==> config.mk <==
export PLATFORM = ihp-sg13g2
export DESIGN_NAME = bcd_scan_counter
export DESIGN_NICKNAME = d
export VERILOG_FILES = /design/src/rtl/bcd_scan_counter.sv
export SDC_FILE = /design/constraint.sdc
export NUM_CORES = 1
export LEC_CHECK = 0
export BUFFER_PORTS_ARGS = -buffer_cell sg13g2_buf_2
export CAP_MARGIN = 15
export CORE_MARGIN = 22
export CORE_UTILIZATION = 63
export DETAILED_ROUTE_END_ITERATION = 12
export PLACE_DENSITY = 0.87
export SETUP_SLACK_MARGIN = 0.3
export SYNTH_ARGS = -nofsm -noshare
export SYNTH_HDL_FRONTEND = slang
export SYNTH_SLANG_ARGS = --single-unit
==> constraint.sdc <==
create_clock -name clk -period 2 [get_ports clk]
set_input_delay 0.2 -clock clk [delete_from_list [all_inputs] [get_ports clk]]
set_output_delay 0.2 -clock clk [all_outputs]
set_load 0.1 [all_outputs]
==> src/rtl/bcd_scan_counter.sv <==
// ---------------------------------------------------------------------------
// bcd_scan_counter
//   Multi-digit BCD up/down event counter with a time-multiplexed display
//   scanner feeding a 7-segment decoder (sin) and digit drivers (dig_sel).
//
//   Parameters
//     DIGITS    : number of BCD digits counted and scanned (2..8)
//     SCAN_DIV  : clk cycles per digit slot (>= 2)
//     BLANK_CYC : cycles at the start of each slot with dig_sel forced to 0
//                 (< SCAN_DIV); 0 keeps the scanner in SHOW permanently
//
//   Ports
//     clk      in   system clock, rising edge
//     rst_n    in   asynchronous reset, active low
//     clr      in   synchronous clear of the count (wins over inc)
//     inc      in   count enable, one step per cycle
//     dn       in   direction, 0 = up, 1 = down
//     bcd_val  out  full count, digit 0 in [3:0]
//     wrap     out  one-cycle pulse on roll-over in either direction
//     sin      out  BCD digit currently scanned
//     dig_sel  out  one-hot active-high digit enable
//
//   Optional build macro LEAD_ZERO_BLANK_EN: digits above the most
//   significant non-zero digit are sent as 4'b1111 (decoder blank). Digit 0
//   always shows. Without the macro every digit is shown as-is.
// ---------------------------------------------------------------------------
module bcd_scan_counter #(
    parameter int DIGITS    = 4,
    parameter int SCAN_DIV  = 1000,
    parameter int BLANK_CYC = 16
) (
    input  logic                  clk,
    input  logic                  rst_n,
    input  logic                  clr,
    input  logic                  inc,
    input  logic                  dn,
    output logic [4*DIGITS-1:0]   bcd_val,
    output logic                  wrap,
    output logic [3:0]            sin,
    output logic [DIGITS-1:0]     dig_sel
);

    localparam int PW = $clog2(SCAN_DIV);
    localparam int IW = $clog2(DIGITS);
    localparam logic [PW-1:0] PRESC_LAST = PW'(SCAN_DIV - 1);
    localparam logic [PW-1:0] BLANK_LAST = (BLANK_CYC == 0) ? '0 : PW'(BLANK_CYC - 1);
    localparam logic [IW-1:0] IDX_LAST   = IW'(DIGITS - 1);

    typedef enum logic {BLANK = 1'b0, SHOW = 1'b1} scan_t;

    // ---------------- counter ----------------
    logic [4*DIGITS-1:0] cnt_next;
    logic                wrap_next;
    logic                carry;
    logic [3:0]          dig, dig_new;

    // Ripple carry/borrow across nibbles; the carry out of the top digit
    // is exactly the roll-over condition in both directions.
    always_comb begin
        cnt_next  = bcd_val;
        wrap_next = 1'b0;
        carry     = 1'b0;
        dig       = 4'd0;
        dig_new   = 4'd0;
        if (clr) begin
            cnt_next = '0;
        end else if (inc) begin
            carry = 1'b1;
            for (int i = 0; i < DIGITS; i++) begin
                dig     = bcd_val[i*4 +: 4];
                dig_new = dig;
                if (carry) begin
                    if (!dn) begin
                        if (dig >= 4'd9) dig_new = 4'd0;
                        else begin
                            dig_new = dig + 4'd1;
                            carry   = 1'b0;
                        end
                    end else begin
                        if (dig == 4'd0 || dig > 4'd9) dig_new = 4'd9;
                        else begin
                            dig_new = dig - 4'd1;
                            carry   = 1'b0;
                        end
                    end
                end
                cnt_next[i*4 +: 4] = dig_new;
            end
            wrap_next = carry;
        end
    end

    always_ff @(posedge clk or negedge rst_n) begin
        if (!rst_n) begin
            bcd_val <= '0;
            wrap    <= 1'b0;
        end else begin
            bcd_val <= cnt_next;
            wrap    <= wrap_next;
        end
    end

    // ---------------- scanner ----------------
    logic [PW-1:0] presc, presc_next;
    logic [IW-1:0] idx, idx_next;
    logic          presc_wrap;
    scan_t         state, state_next;
    logic [DIGITS-1:0] dig_sel_next;
    logic [3:0]    sin_next;

    assign presc_wrap = (presc == PRESC_LAST);
    assign presc_next = presc_wrap ? '0 : presc + PW'(1);
    assign idx_next   = !presc_wrap ? idx : ((idx == IDX_LAST) ? '0 : idx + IW'(1));

    // state register
    always_ff @(posedge clk or negedge rst_n) begin
        if (!rst_n) begin
            state <= BLANK;
            presc <= '0;
            idx   <= '0;
        end else begin
            state <= state_next;
            presc <= presc_next;
            idx   <= idx_next;
        end
    end

    // next-state logic
    always_comb begin
        state_next = state;
        case (state)
            BLANK: if (BLANK_CYC == 0 || presc == BLANK_LAST) state_next = SHOW;
            SHOW:  if (BLANK_CYC != 0 && presc_wrap)          state_next = BLANK;
            default: state_next = BLANK;
        endcase
    end

    // output logic: decoded from the next state so the registered dig_sel
    // lines up with the state it belongs to
    always_comb begin
        dig_sel_next = '0;
        if (state_next == SHOW) dig_sel_next[idx_next] = 1'b1;
    end

`ifdef LEAD_ZERO_BLANK_EN
    logic [IW-1:0] msd;
    always_comb begin
        msd = '0;
        for (int i = 1; i < DIGITS; i++)
            if (bcd_val[i*4 +: 4] != 4'd0) msd = IW'(i);
        // msd stays 0 for an all-zero count, so digit 0 is never blanked
        sin_next = (idx > msd) ? 4'hF : bcd_val[idx*4 +: 4];
    end
`else
    assign sin_next = bcd_val[idx*4 +: 4];
`endif

    always_ff @(posedge clk or negedge rst_n) begin
        if (!rst_n) begin
            dig_sel <= '0;
            sin     <= 4'd0;
        end else begin
            dig_sel <= dig_sel_next;
            sin     <= sin_next;
        end
    end

endmodule

== Word level (Yosys, flattened, before mapping) ==
Cells that the tools add are included.
Storage, ports and cells
  bits in registers: 38
  input bits: 5
  output and inout port bits: 25
  word-level logic and storage cells: 100
Cells by class
  $add $sub $neg: 10
  magnitude comparators: 10
  equal/unequal tests: 3
  shifts and indexed selects: 1
  mux-type cells: 49
  bitwise logic cells: 1
  reductions and logical operators: 16
Operators with widths (number)
  4-bit two-way mux: 16
  16-bit two-way mux: 2
  1-bit two-way mux: 26
  4-bit by 1-bit adder with 4-bit output (second input constant): 4
  4-bit greater-or-equal comparator (second input constant): 4
  4-bit greater-than comparator (second input constant): 4
  4-bit logical NOT: 4
  16-bit by 5-bit variable part select with 4-bit output: 1
  4-bit by 1-bit subtractor with 4-bit output (second input constant): 4
  10-bit by 1-bit adder with 10-bit output (second input constant): 1
  10-bit equality test (second input constant): 1
  10-bit by 4-bit equality test with 1-bit output (second input constant): 1
  10-bit two-way mux: 1
  2-bit nonzero test: 4
  2-bit AND reduction: 3
  1-bit logical OR: 4
  2-bit two-way mux: 2
  2-bit by 3-bit < comparator with 1-bit output (second input constant): 1
  2-bit by 1-bit adder with 2-bit output (second input constant): 1
  1-bit demux with 2-bit select: 1
  2-bit equality test (second input constant): 1
  2-bit by 1-bit greater-or-equal comparator with 1-bit output (second input constant): 1
  1-bit one-hot mux with 2 select lines: 1
  1-bit logical AND: 1
  1-bit inverter: 1

== Logic depth before layout (Yosys ltp) ==
Gate-level depths: netlist of run 1.
  depth in word-level cells: 15
  depth in mapped cells: 8
  gate-level depth less buffers: 5

== Worst setup path before layout of run 1 ==
Ideal clock, no wire load.
  path type: flip-flop to flip-flop
  from: register bcd_val[0]
  to: register bcd_val[14]
  setup time: 127 ps
  data arrival time: 1263 ps
  data required time: 1873 ps
  path slack: 610 ps
  cell stages (with the launch flop): 9
  path buffers: 3
  period minus slack after synthesis: 1390 ps
  cell sequence: dfrbpq_1 > buf_8 > nand2b_1 > a21o_1 > a22oi_1 > buf_4 > buf_16 > a21oi_2 > nor3_2
On the way
  word-level cells in the longest chain between the ends: 14
  elaborated cells on any way between the ends: 17
  those cells by class: order compare: 2; mux: 11; reduce/logical: 4
Ends and longest elaborated chain
  from (decl): RTL line 37  | output logic [4*DIGITS-1:0] bcd_val,
  from (signal assigned): RTL line 98  | bcd_val <= cnt_next;
  4-bit greater-than comparator / 4-bit logical NOT (equally long branches): RTL line 80  | if (dig == 4'd0 || dig > 4'd9) dig_new = 4'd9;
  1-bit logical OR: RTL line 80
  1-bit two-way mux: RTL line 80
  1-bit two-way mux *: RTL line 73  | if (!dn) begin
  1-bit two-way mux *: RTL line 67  | end else if (inc) begin
  1-bit two-way mux *: RTL line 65  | if (clr) begin
  1-bit two-way mux *: RTL line 72  | if (carry) begin
  1-bit two-way mux *: RTL line 67
  1-bit two-way mux *: RTL line 65
  1-bit two-way mux *: RTL line 72
  1-bit two-way mux *: RTL line 67
  1-bit two-way mux *: RTL line 65
  2-bit nonzero test (no source line) *
  2-bit AND reduction (no source line) *
Mark *: on every way between the ends. The rest lies on a longest branch, timed or not. The select of a mux whose other input is x is not followed.
A chain may end at the register's enable or synchronous reset.

== Final worst setup path of run 1 ==
  from: register bcd_val[4]
  to: register bcd_val[8]
On the way
  word-level cells in the longest chain between the ends: 9
  elaborated cells on any way between the ends: 12
  those cells by class: order compare: 2; mux: 6; reduce/logical: 4
Ends and longest elaborated chain (RTL line)
  4-bit greater-than comparator / 4-bit logical NOT (equally long branches): 80
  1-bit logical OR: 80
  1-bit two-way mux: 80
  1-bit two-way mux *: 73
  1-bit two-way mux *: 72
  1-bit two-way mux *: 67
  1-bit two-way mux *: 65
  2-bit nonzero test (no source line) *
  2-bit AND reduction (no source line) *
Marks and branches as above.

==> results of run 1 <==
-- report_power, final --
part	switching, mW	internal [mW]
registers	0.0173	1.05
logic	0.202	0.0834
clock network	0.175	0.168
-- critical path, cell delays in order, from the launching register on --
cell	delay [ns]
dfrbpq_1	0.20
buf_1	0.18
nor2b_1	0.16
o21ai_1	0.08
a22oi_1	0.11
buf_1	0.19
mux2_2	0.22
nor2_1	0.05
-- cells in the mapped netlist, types with 6 or more instances --
cell,instances,area [sq um]
inv_1,15,81.65
nand2_1,19,137.9
xor2_1,6,87.09
nand2b_1,6,54.43
nor3_1,13,117.9
nor3_2,6,97.98
dfrbpq_1,38,1862
a21oi_1,19,172.4
nor2b_1,10,90.72
or2_1,9,81.65
and2_1,7,63.50
nor2_1,18,130.6
xnor2_1,8,116.1
nand3_1,8,72.58
nand4_1,6,65.32
o21ai_1,19,172.4
a221oi_1,6,87.09
-- registers in the layout (all words and copies together) (netlist names) --
signal,cells
bcd_val,16
dig_sel,4
idx,2
presc,10
sin,4
state,1
wrap,1
-- placed cells by master, fill, tap and decap left out, drive strengths merged --
cell type and count:
dfrbpq 38, nor2 19, nand3b 2, and2 7, inv 17, and4 3, buf 65, xnor2 8
nand2b 6, or2 10, nand2 20, or4 1, mux2 7, nand4 6, a221oi 6, xor2 6
o21ai 19, and3 1, a21oi 22, a22oi 4, nor2b 10, nand3 8, mux4 4, a21o 5
nor3 19, nor4 1
-- metrics by stage --
stage                     std cells  setup WS [ns]
after floorplan                 266         0.6103
after global placement          303         0.6307
after detailed placement        303         0.5619
after CTS                       314         0.7158
after global routing            314         0.5953
final                           314         0.7065
-- cell type report --
type	count	area, sq um
Clock buffer	9	130.6
Clock inverter	2	10.89
Fill cell	317	1878
Inverter	15	81.65
Multi-Input combinational cell	194	2132
Sequential cell	38	1862
Timing Repair Buffer	56	459.0
-- layer usage --
| layer | track usage [%] | share of wire, % |
|---|---|---|
| Metal2 | 17.96 | 53 |
| Metal4 | 0 | 3.2 |
| Metal5 | 0 | 0 |
| Metal3 | 9.646 | 44 |
-- logic make-up after synthesis --
family | Yosys count | share of synthesized area, %
AND/OR/NAND/NOR | 113 | 24.47
AO/OA/AOI/OAI | 56 | 13.40
multiplexers | 11 | 6.514
XOR/XNOR | 14 | 4.677
flip-flops | 38 | 42.84
buffers and inverters | 34 | 8.100
-- final timing paths --
path	start	endpoint	slack, ns
setup / recovery	bcd_val[4]	bcd_val[8]	0.71
hold / removal	rst_n	sin[1]	0.18
setup reg to reg	bcd_val[4]	bcd_val[8]	0.71
hold reg to reg	presc[2]	presc[2]	0.29
max in group asynchronous	rst_n	presc[1]	1.28
min in group clk	clr	bcd_val[14]	0.18
==> summary.md, run 1 <==
| Metric | Value |
|---|---|
| Final Util | 71.35% |
| FF+latch count, synth | 38 |
| Crit path time final | 1.294 ns |
| CP Launch Type | flip-flop |
| Antenna cells | 0 |
| Pwr Total | roughly 1.7 mW |
| Worst setup EP type | flip-flop |
| DRT Metal2 WL | 3966 um |
| Layout cell share with drive strength beyond 1 | 16.88% |
| Detail Route Antenna Nets | 0 |
| DR WL Metal4 | between 200 and 250 um |
| CTS tree | done |
| Die Ht | roughly 130 um |
| YS warnings | 1 |
| Clock latency on the worst-skew pair | 0.22 ns |
| Max-fanout violation count | 0 |
| GRT overflow | 0 |
| Area grow syn2layout | 7.599% |
| Worst r2r path cells | 7 |
| Arr. time, crit path | about 1.4 ns |
| GPL Wtd Cong | 0.4973 |
| Drt total wl | between 7000 and 8000 um |
| Number of DRC markers in iteration 0 | 120 |
| Largest net degree at the start of global routing | 9 |
| Post-synthesis cell area | between 4000 and 5000 sq um |
| Pwr/cell area | 362.0 nW/um^2 |
| Min-Delay Path Class | in2async |
| Max Freq | 773.1 MHz |
| Max Fanout on Critical Path | 8 |
| Clk_skew | 0.007833 ns |
| TritonCTS Buffers | 9 |
| I/O pins | 30 |
| Hold buffer count at cts | 0 |
| Slew Limit Fails | 0 |
| Starting Density | 66.31% |
| Root Buffer | buf_4 |
| Final period utilization | 64.68% |
| Hold slack | 0.1816 ns |
| Max-Cap Viols | 0 |
| Metal3 routed WL | roughly 3300 um |
| Total number of vias | 2001 |
| Mean area per synthesized cell | 16.34 sq um |
| CTS resizes | 0 |
| Mapped Cells | 266 |
| Area after DPL | around 4500 sq um |
| Post-CTS Setup Bufs | 0 |
| # Taps | 0 |
| Unrepaired setup endpoints after global routing | false |
| Kind of critical path | reg2reg |
| DR WL/cell | 23.77 um |
| Net count after synthesis | 271 |
| Vias in the first global route | 1926 |
| Core box area | ~6600 sq um |
| Max Buffers Root-to-Sink | 2 |
| Die width | 127.1 um |
| Leak | 140.1 nW |
| Die outline area | around 16000 sq um |
| Initial antenna violation count | 0 |
| DRC | 0 |
| Post-DP HPWL | 5648 um |
| Vias per Instance | about 6.4 |
| Sequential element share of the synthesized area | 42.84% |
| Hold Fails Final Rpt | 0 |
| Relative slew slack | roughly 85% |
| Nets | between 300 and 400 |
| Final setup fails | 0 |
| Main synth FF type | dfrbpq_1 |
| Worst-path clk slew | 0.04 ns |
| Total Routing Usage GR | 6.634% |
| Final instance area | approximately 4700 sq um |
| Wire length of the first global-routing pass | 12090 um |
| Synth unique cells | 36 |
| Slew @ Worst Pin | 0.3748 ns |
| Setup TNS | 0 ns |
| Number of port buffers | 29 |
| CP required | 2.10 ns |
| CTS sink cnt | 38 |
| CTS H-tree depth | 3 |
| Status | completed |
| Max IR drop VDD | 2.279 mV |
| Router iterations before antenna repair | 4 |
| # rows | 21 |
Note: power is estimated with default switching activity, not from simulation.
==> run 2, diff against run 1 <==
--- a/config.mk
+++ b/config.mk
@@ -5,12 +5,13 @@
 export SDC_FILE = /design/constraint.sdc
 export NUM_CORES = 1
 export LEC_CHECK = 0
+export ABC_AREA = 1
 export BUFFER_PORTS_ARGS = -buffer_cell sg13g2_buf_2
 export CAP_MARGIN = 15
 export CORE_MARGIN = 22
-export CORE_UTILIZATION = 63
+export CORE_UTILIZATION = 58
 export DETAILED_ROUTE_END_ITERATION = 12
-export PLACE_DENSITY = 0.87
+export PLACE_DENSITY = 0.82
 export SETUP_SLACK_MARGIN = 0.3
 export SYNTH_ARGS = -nofsm -noshare
 export SYNTH_HDL_FRONTEND = slang
==> constraint.sdc (replaced) <==
create_clock -name clk -period 1.2 [get_ports clk]
set_input_delay 0.12 -clock clk [delete_from_list [all_inputs] [get_ports clk]]
set_output_delay 0.12 -clock clk [all_outputs]
set_load 0.1 [all_outputs]
==> summary.md, run 2 <==
| Metric | Value |
|---|---|
| Drt total wl | approximately 8400 um |
| Mapped Cells | about 280 |
| Pwr/cell area | 575.3 nW/um^2 |
| Clk_skew | between 0.004 and 0.005 ns |
| Most frequent cells in the layout | 54 x buf_1, 52 x nand2_1, 35 x buf_2 |
| Internal power | approximately 2.2 mW |
| Kind of critical path | reg2reg |
| Die width | 125.4 um |
| Layout cell share with drive strength beyond 1 | 33.60% |
| PnR worst setup slack | between 0.07 and 0.08 ns |
| CTS tree | done |
| GRT overflow | 0 |
| Post-synthesis cell area | just under 4000 sq um |
| Starting Density | 59.71% |
| Top flop regs | bcd_val (16), presc (10) |
| CTS sink cnt | 38 |
| Max Freq | 885.6 MHz |
| Vias per Instance | 5.910 |
| CP required | 1.31 ns |
| DRC | 0 |
| I/O pins | 30 |
| Post-Place Setup Slack | 0.07597 ns |
| Crit path time final | ~1.1 ns |
| Mean area per synthesized cell | roughly 14 sq um |
| Die Ht | 125.4 um |
| Relative slew slack | roughly nine tenths |
| Number of DRC markers in iteration 0 | 94 |
| R2r startpoint | presc[6] |
| Switching power | between 600 and 700 uW |
| CP max-delay cell | dfrbpq_2 |
| Placed cell count | 315 |
| Slew Limit Fails | 0 |
| Sequential Power Share | approximately three fifths |
| Non-Filler Instances | 378 |
| CP Capture Point | presc[7] |
| Sw Ratio | 22.94% |
| Vias in the first global route | 2090 |
| Area after DPL | 4273 sq um |
| Area of the multi-input gates | between 1500 and 2000 sq um |
| Arr. time, crit path | 1.23 ns |
| Synth unique cells | 22 |
| Top cells by area, synth | dfrbpq_1 48%, nand2_1 13%, nor2_1 6.2%, nand3_1 4.7%, a21oi_1 4.5% |
| FF+latch count, synth | 38 |
| Setup TNS | 0 ns |
| Share of the synthesized area in the top cell type | roughly 48% |
| Hold slack | between 0.05 and 0.06 ns |
| Hold buffer count at cts | 0 |
| Most common cell after layout, fill and taps aside | buf_1 |
| Main synth FF type | dfrbpq_1 |
| Root Buffer | buf_4 |
| Die outline area | about 16000 sq um |
| Detail Route Antenna Nets | 0 |
| # rows | 21 |
| Unrepaired setup endpoints after global routing | true |
| Final setup fails | 0 |
| FF+latch area | 1903 sq um |
| Initial antenna violation count | 0 |
| Wire length of the first global-routing pass | 12510 um |
| Area grow syn2layout | 30.53% |
| Most frequent cell after synthesis | nand2_1 |
| Worst reg2reg endpoint | presc[7] |
| Number of port buffers | 29 |
| Final Util | 77.94% |
| Max-Cap Viols | 0 |
| Crit-path leading delay family | simple AND/OR/NAND/NOR gates |
| Post-DP HPWL | 5486 um |
| Clock latency on the worst-skew pair | 0.22 ns |
| Max-fanout violation count | 0 |
| Min-Delay Path Class | in2reg |
| Worst r2r path cells | 7 |
| Area leader, netlist | dfrbpq_1 |
| # fillers | ~260 |
| Worst-path clk slew | 0.04 ns |
| Top cells by count, synth | 69 x nand2_1, 38 x dfrbpq_1, 33 x nor2_1 |
| Net count after synthesis | 281 |
| # Taps | 0 |
| CP startpoint | presc[6] |
| Hold Fails Final Rpt | 0 |
| Pwr Total | 2.887 mW |
| Total Routing Usage GR | 7.094% |
| Largest reg by FF count | bcd_val |
| Nets | 379 |
| Slew @ Worst Pin | 0.2331 ns |
| Status | completed |
| WP buf/inv | 3 |
| Sequential element share of the synthesized area | between 40% and 50% |
| YS warnings | 1 |
| DR WL/cell | 22.11 um |
| CTS H-tree depth | 3 |
| GPL Wtd Cong | 0.5241 |
| Clock share of power | between 20% and 30% |
| CP Launch Type | flip-flop |
| Critical Path, Cell by Cell | nand4_1 -> nor3_2 -> buf_2 -> buf_1 -> inv_2 -> o21ai_1 -> nor2_1 |
| Logic pwr share | 17.1% |
| Router iterations before antenna repair | 4 |
| Core box area | approximately 6400 sq um |
| Max IR drop VDD | 10.19 mV |
| Max reg flops | 16 |
| Max Fanout on Critical Path | 4 |
| Worst setup EP type | flip-flop |
| Total number of vias | roughly 2200 |
| Crit path depth | 7 |
| Largest net degree at the start of global routing | 9 |
| Antenna cells | 0 |
| Leak | 127.9 nW |
| Final instance area | 5019 sq um |
| Max Buffers Root-to-Sink | 2 |
| Crit path largest cell delay | approximately 0.22 ns |
| Final period utilization | 94.09% |
| R2r setup slk | 0.07 ns |
| TritonCTS Buffers | 9 |
==> run 2: changes by cell type after synthesis, sizes merged, moves of 5 or more <==
cell / previous run / this run
nand2: 20 / 70
buf: 19 / 3
nor2: 19 / 35
nor3: 19 / 6
inv: 15 / 27
nand3: 8 / 20
or2: 10 / 0
a22oi: 4 / 11
mux2: 7 / 0
a221oi: 6 / 0
and2: 7 / 1
xor2: 6 / 1
==> run 2: power groups by stage <==
stage               clock network, mW  registers (mW)  logic, mW
finish                          0.613            1.78      0.494
global route                    0.664            1.78      0.528
CTS                             0.615            1.78      0.440
detailed placement                  0            1.81      0.404
global placement                    0            1.81      0.401
floorplan                           0            1.95      0.165
==> run 2: routing by layer <==
metal	GRT usage [%]	wire [um]	vias up
Metal5	0	0	-
Metal4	0	525	0
Metal3	9.787	3296	91
Metal2	19.87	4536	1010
Metal1	-	-	1133
==> run 2: worst min path at each step <==
| stage | cells past startpoint | startpoint | to |
|---|---|---|---|
| 2_1_floorplan | 1 | clr | wrap |
| 3_5_place_dp | 1 | presc[0] | presc[0] |
| 6_report | 2 | clr | wrap |
| 4_1_cts | 2 | clr | wrap |
| 5_1_grt | 2 | clr | wrap |
| 3_3_place_gp | 1 | presc[0] | presc[0] |
==> run 2: cell families after synthesis <==
kind of cell	after synthesis	share of synthesized area, %
AND/OR/NAND/NOR	152	31.95
buffers and inverters	30	4.389
flip-flops	38	48.42
AO/OA/AOI/OAI	46	11.46
XOR/XNOR	10	3.776
==> run 2: worst register-to-register path: stages, from the launching register on <==
cell and delay [ns]:
dfrbpq_2 0.22, nand4_1 0.18, nor3_2 0.19, buf_2 0.16
buf_1 0.10, inv_2 0.05, o21ai_1 0.05, nor2_1 0.07
==> run 2: area by class of cell <==
cell class                 count  area share (%)
multi-input combinational    208           39.55
sequential                    38           37.92
timing repair buffer          90           15.91
inverter                      27           3.218
clock inverter                 2          0.2169
clock buffer                  13           3.181
==> run 2: timing repair <==
action	CTS	global route
resized for setup	21	34
setup endpoints to repair	26	33
pin swaps	21	22
setup buffers	34	14
==> run 3, diff against run 2 <==
--- a/config.mk
+++ b/config.mk
@@ -12,6 +12,7 @@
 export CORE_UTILIZATION = 58
 export DETAILED_ROUTE_END_ITERATION = 12
 export PLACE_DENSITY = 0.82
+export RECOVER_POWER = 25
 export SETUP_SLACK_MARGIN = 0.3
 export SYNTH_ARGS = -nofsm -noshare
 export SYNTH_HDL_FRONTEND = slang
==> summary.md, run 3 (synthesized netlist as in run 2, its figures left out) <==
| Metric | Value |
|---|---|
| CTS sink cnt | 38 |
| Most common cell after layout, fill and taps aside | buf_1 |
| Max reg flops | 16 |
| Router iterations before antenna repair | 4 |
| Die width | 125.4 um |
| Layout cell share with drive strength beyond 1 | 33.07% |
| I/O pins | 30 |
| GPL Wtd Cong | about 0.52 |
| Clk_skew | 0.004682 ns |
| TritonCTS Buffers | 9 |
| Worst-path clk slew | 0.04 ns |
| Die Ht | 125.4 um |
| Core box area | 6439 sq um |
| Hold buffer count at cts | 0 |
| Unrepaired setup endpoints after global routing | true |
| Starting Density | 59.71% |
| Top flop regs | bcd_val (16), presc (10) |
| DRC | 0 |
| Largest net degree at the start of global routing | 9 |
| Largest reg by FF count | bcd_val |
| Max Freq | roughly 880 MHz |
| Drt total wl | 8337 um |
| Post-DP HPWL | 5486 um |
| Final period utilization | 94.31% |
| CTS H-tree depth | 3 |
| Number of DRC markers in iteration 0 | 96 |
| Max IR drop VDD | ~10 mV |
| Wire length of the first global-routing pass | 12510 um |
| R2r setup slk | 0.07 ns |
| Most frequent cells in the layout | 56 x buf_1, 52 x nand2_1, 33 x buf_2 |
| CTS tree | done |
| CP Launch Type | flip-flop |
| Pwr/cell area | between 500 and 600 nW/um^2 |
| Arr. time, crit path | ~1.2 ns |
| Initial antenna violation count | 0 |
| Worst setup EP type | flip-flop |
| Slew Limit Fails | 0 |
| Slew @ Worst Pin | 0.2333 ns |
| Total Routing Usage GR | 7.094% |
| Max-fanout violation count | 0 |
| Vias per Instance | a little under 6 |
| DR WL/cell | 22.06 um |
| GRT overflow | 0 |
| CP required | between 1 and 1.5 ns |
| Status | completed |
| # Taps | 0 |
| Vias in the first global route | 2090 |
| Leak | 128.1 nW |
| R2r startpoint | presc[6] |
| Total number of vias | 2236 |
| Relative slew slack | 90.69% |
| Min-Delay Path Class | in2reg |
| # fillers | 258 |
| Clock latency on the worst-skew pair | between 0.2 and 0.25 ns |
| Nets | 379 |
| Placed cell count | 315 |
| Hold Fails Final Rpt | 0 |
| Worst reg2reg endpoint | presc[7] |
| CP Capture Point | presc[7] |
| Area grow syn2layout | 30.44% |
| Root Buffer | buf_4 |
| Max Buffers Root-to-Sink | 2 |
| Final setup fails | 0 |
| Pwr Total | 2.884 mW |
| Kind of critical path | reg2reg |
| Max-Cap Viols | 0 |
| CP startpoint | presc[6] |
| Worst r2r path cells | 7 |
| Max Fanout on Critical Path | 4 |
| Crit path time final | 1.132 ns |
| Antenna cells | 0 |
| Die outline area | ~16000 sq um |
| Detail Route Antenna Nets | 0 |
| Number of port buffers | 29 |
| # rows | 21 |
| Setup TNS | 0 ns |
| Non-Filler Instances | 378 |
run 3: per-stage QoR:
| step | util, % | setup slack (ns) | hold slack (ns) | cell area [sq um] |
|---|---|---|---|---|
| 4_1_cts | 73.71 | 0.1811 | 0.04544 | 4746 |
| 6_report | 77.88 | 0.06826 | 0.05870 | 5015 |
| 3_3_place_gp | 66.36 | 0.1304 | 0.2557 | 4273 |
| 3_5_place_dp | 66.36 | 0.07597 | 0.2608 | 4273 |
| 2_1_floorplan | - | 0.09004 | 0.1787 | 3935 |
| 5_1_grt | 77.88 | 0.04135 | 0.04739 | 5015 |
run 3: area by class of cell:
type	count	area [sq um]	area share, %
clock buffers	13	159.7	3.184
clock inverters	2	10.89	0.2171
inverters	27	161.5	3.220
multi-input cells	208	1985	39.58
flip-flops and latches	38	1903	37.95
repair buffers	90	794.7	15.85
run 3: layer usage:
metal,part of all wire [%],GRT usage [%],up-vias,wire (um)
Metal3,39,9.787,93,3258
Metal2,54,19.87,1006,4529
Metal5,0.29,0,-,24
Metal4,6.3,0,4,524
Metal1,-,-,1133,-
run 3: what timing repair did:
action,4_1_cts,5_1_grt
resized for setup,21,34
setup buffers,34,14
pin swaps,21,22
endpoints found under the setup margin,26,33
gates cloned,0,0
run 3: worst max-delay path, cell delays in order (launching register included):
cell	delay (ns)
dfrbpq_2	0.22
nand4_1	0.17
nor3_2	0.19
buf_2	0.16
buf_1	0.10
inv_2	0.05
o21ai_1	0.05
nor2_1	0.07
run 3: where the power goes:
part	total, mW	internal [mW]	switching [mW]
registers	1.78	1.75	0.0272
logic	0.493	0.154	0.339
clock network	0.610	0.317	0.293
total	2.88	2.22	0.659
run 3: worst min path at each step:
stage | from | end | slack, ns | depth (start not counted)
floorplan | clr | wrap | 0.18 | 1
global placement | presc[0] | presc[0] | 0.26 | 1
detailed placement | presc[0] | presc[0] | 0.26 | 1
CTS | clr | wrap | 0.05 | 2
global route | clr | wrap | 0.05 | 2
finish | clr | wrap | 0.06 | 2
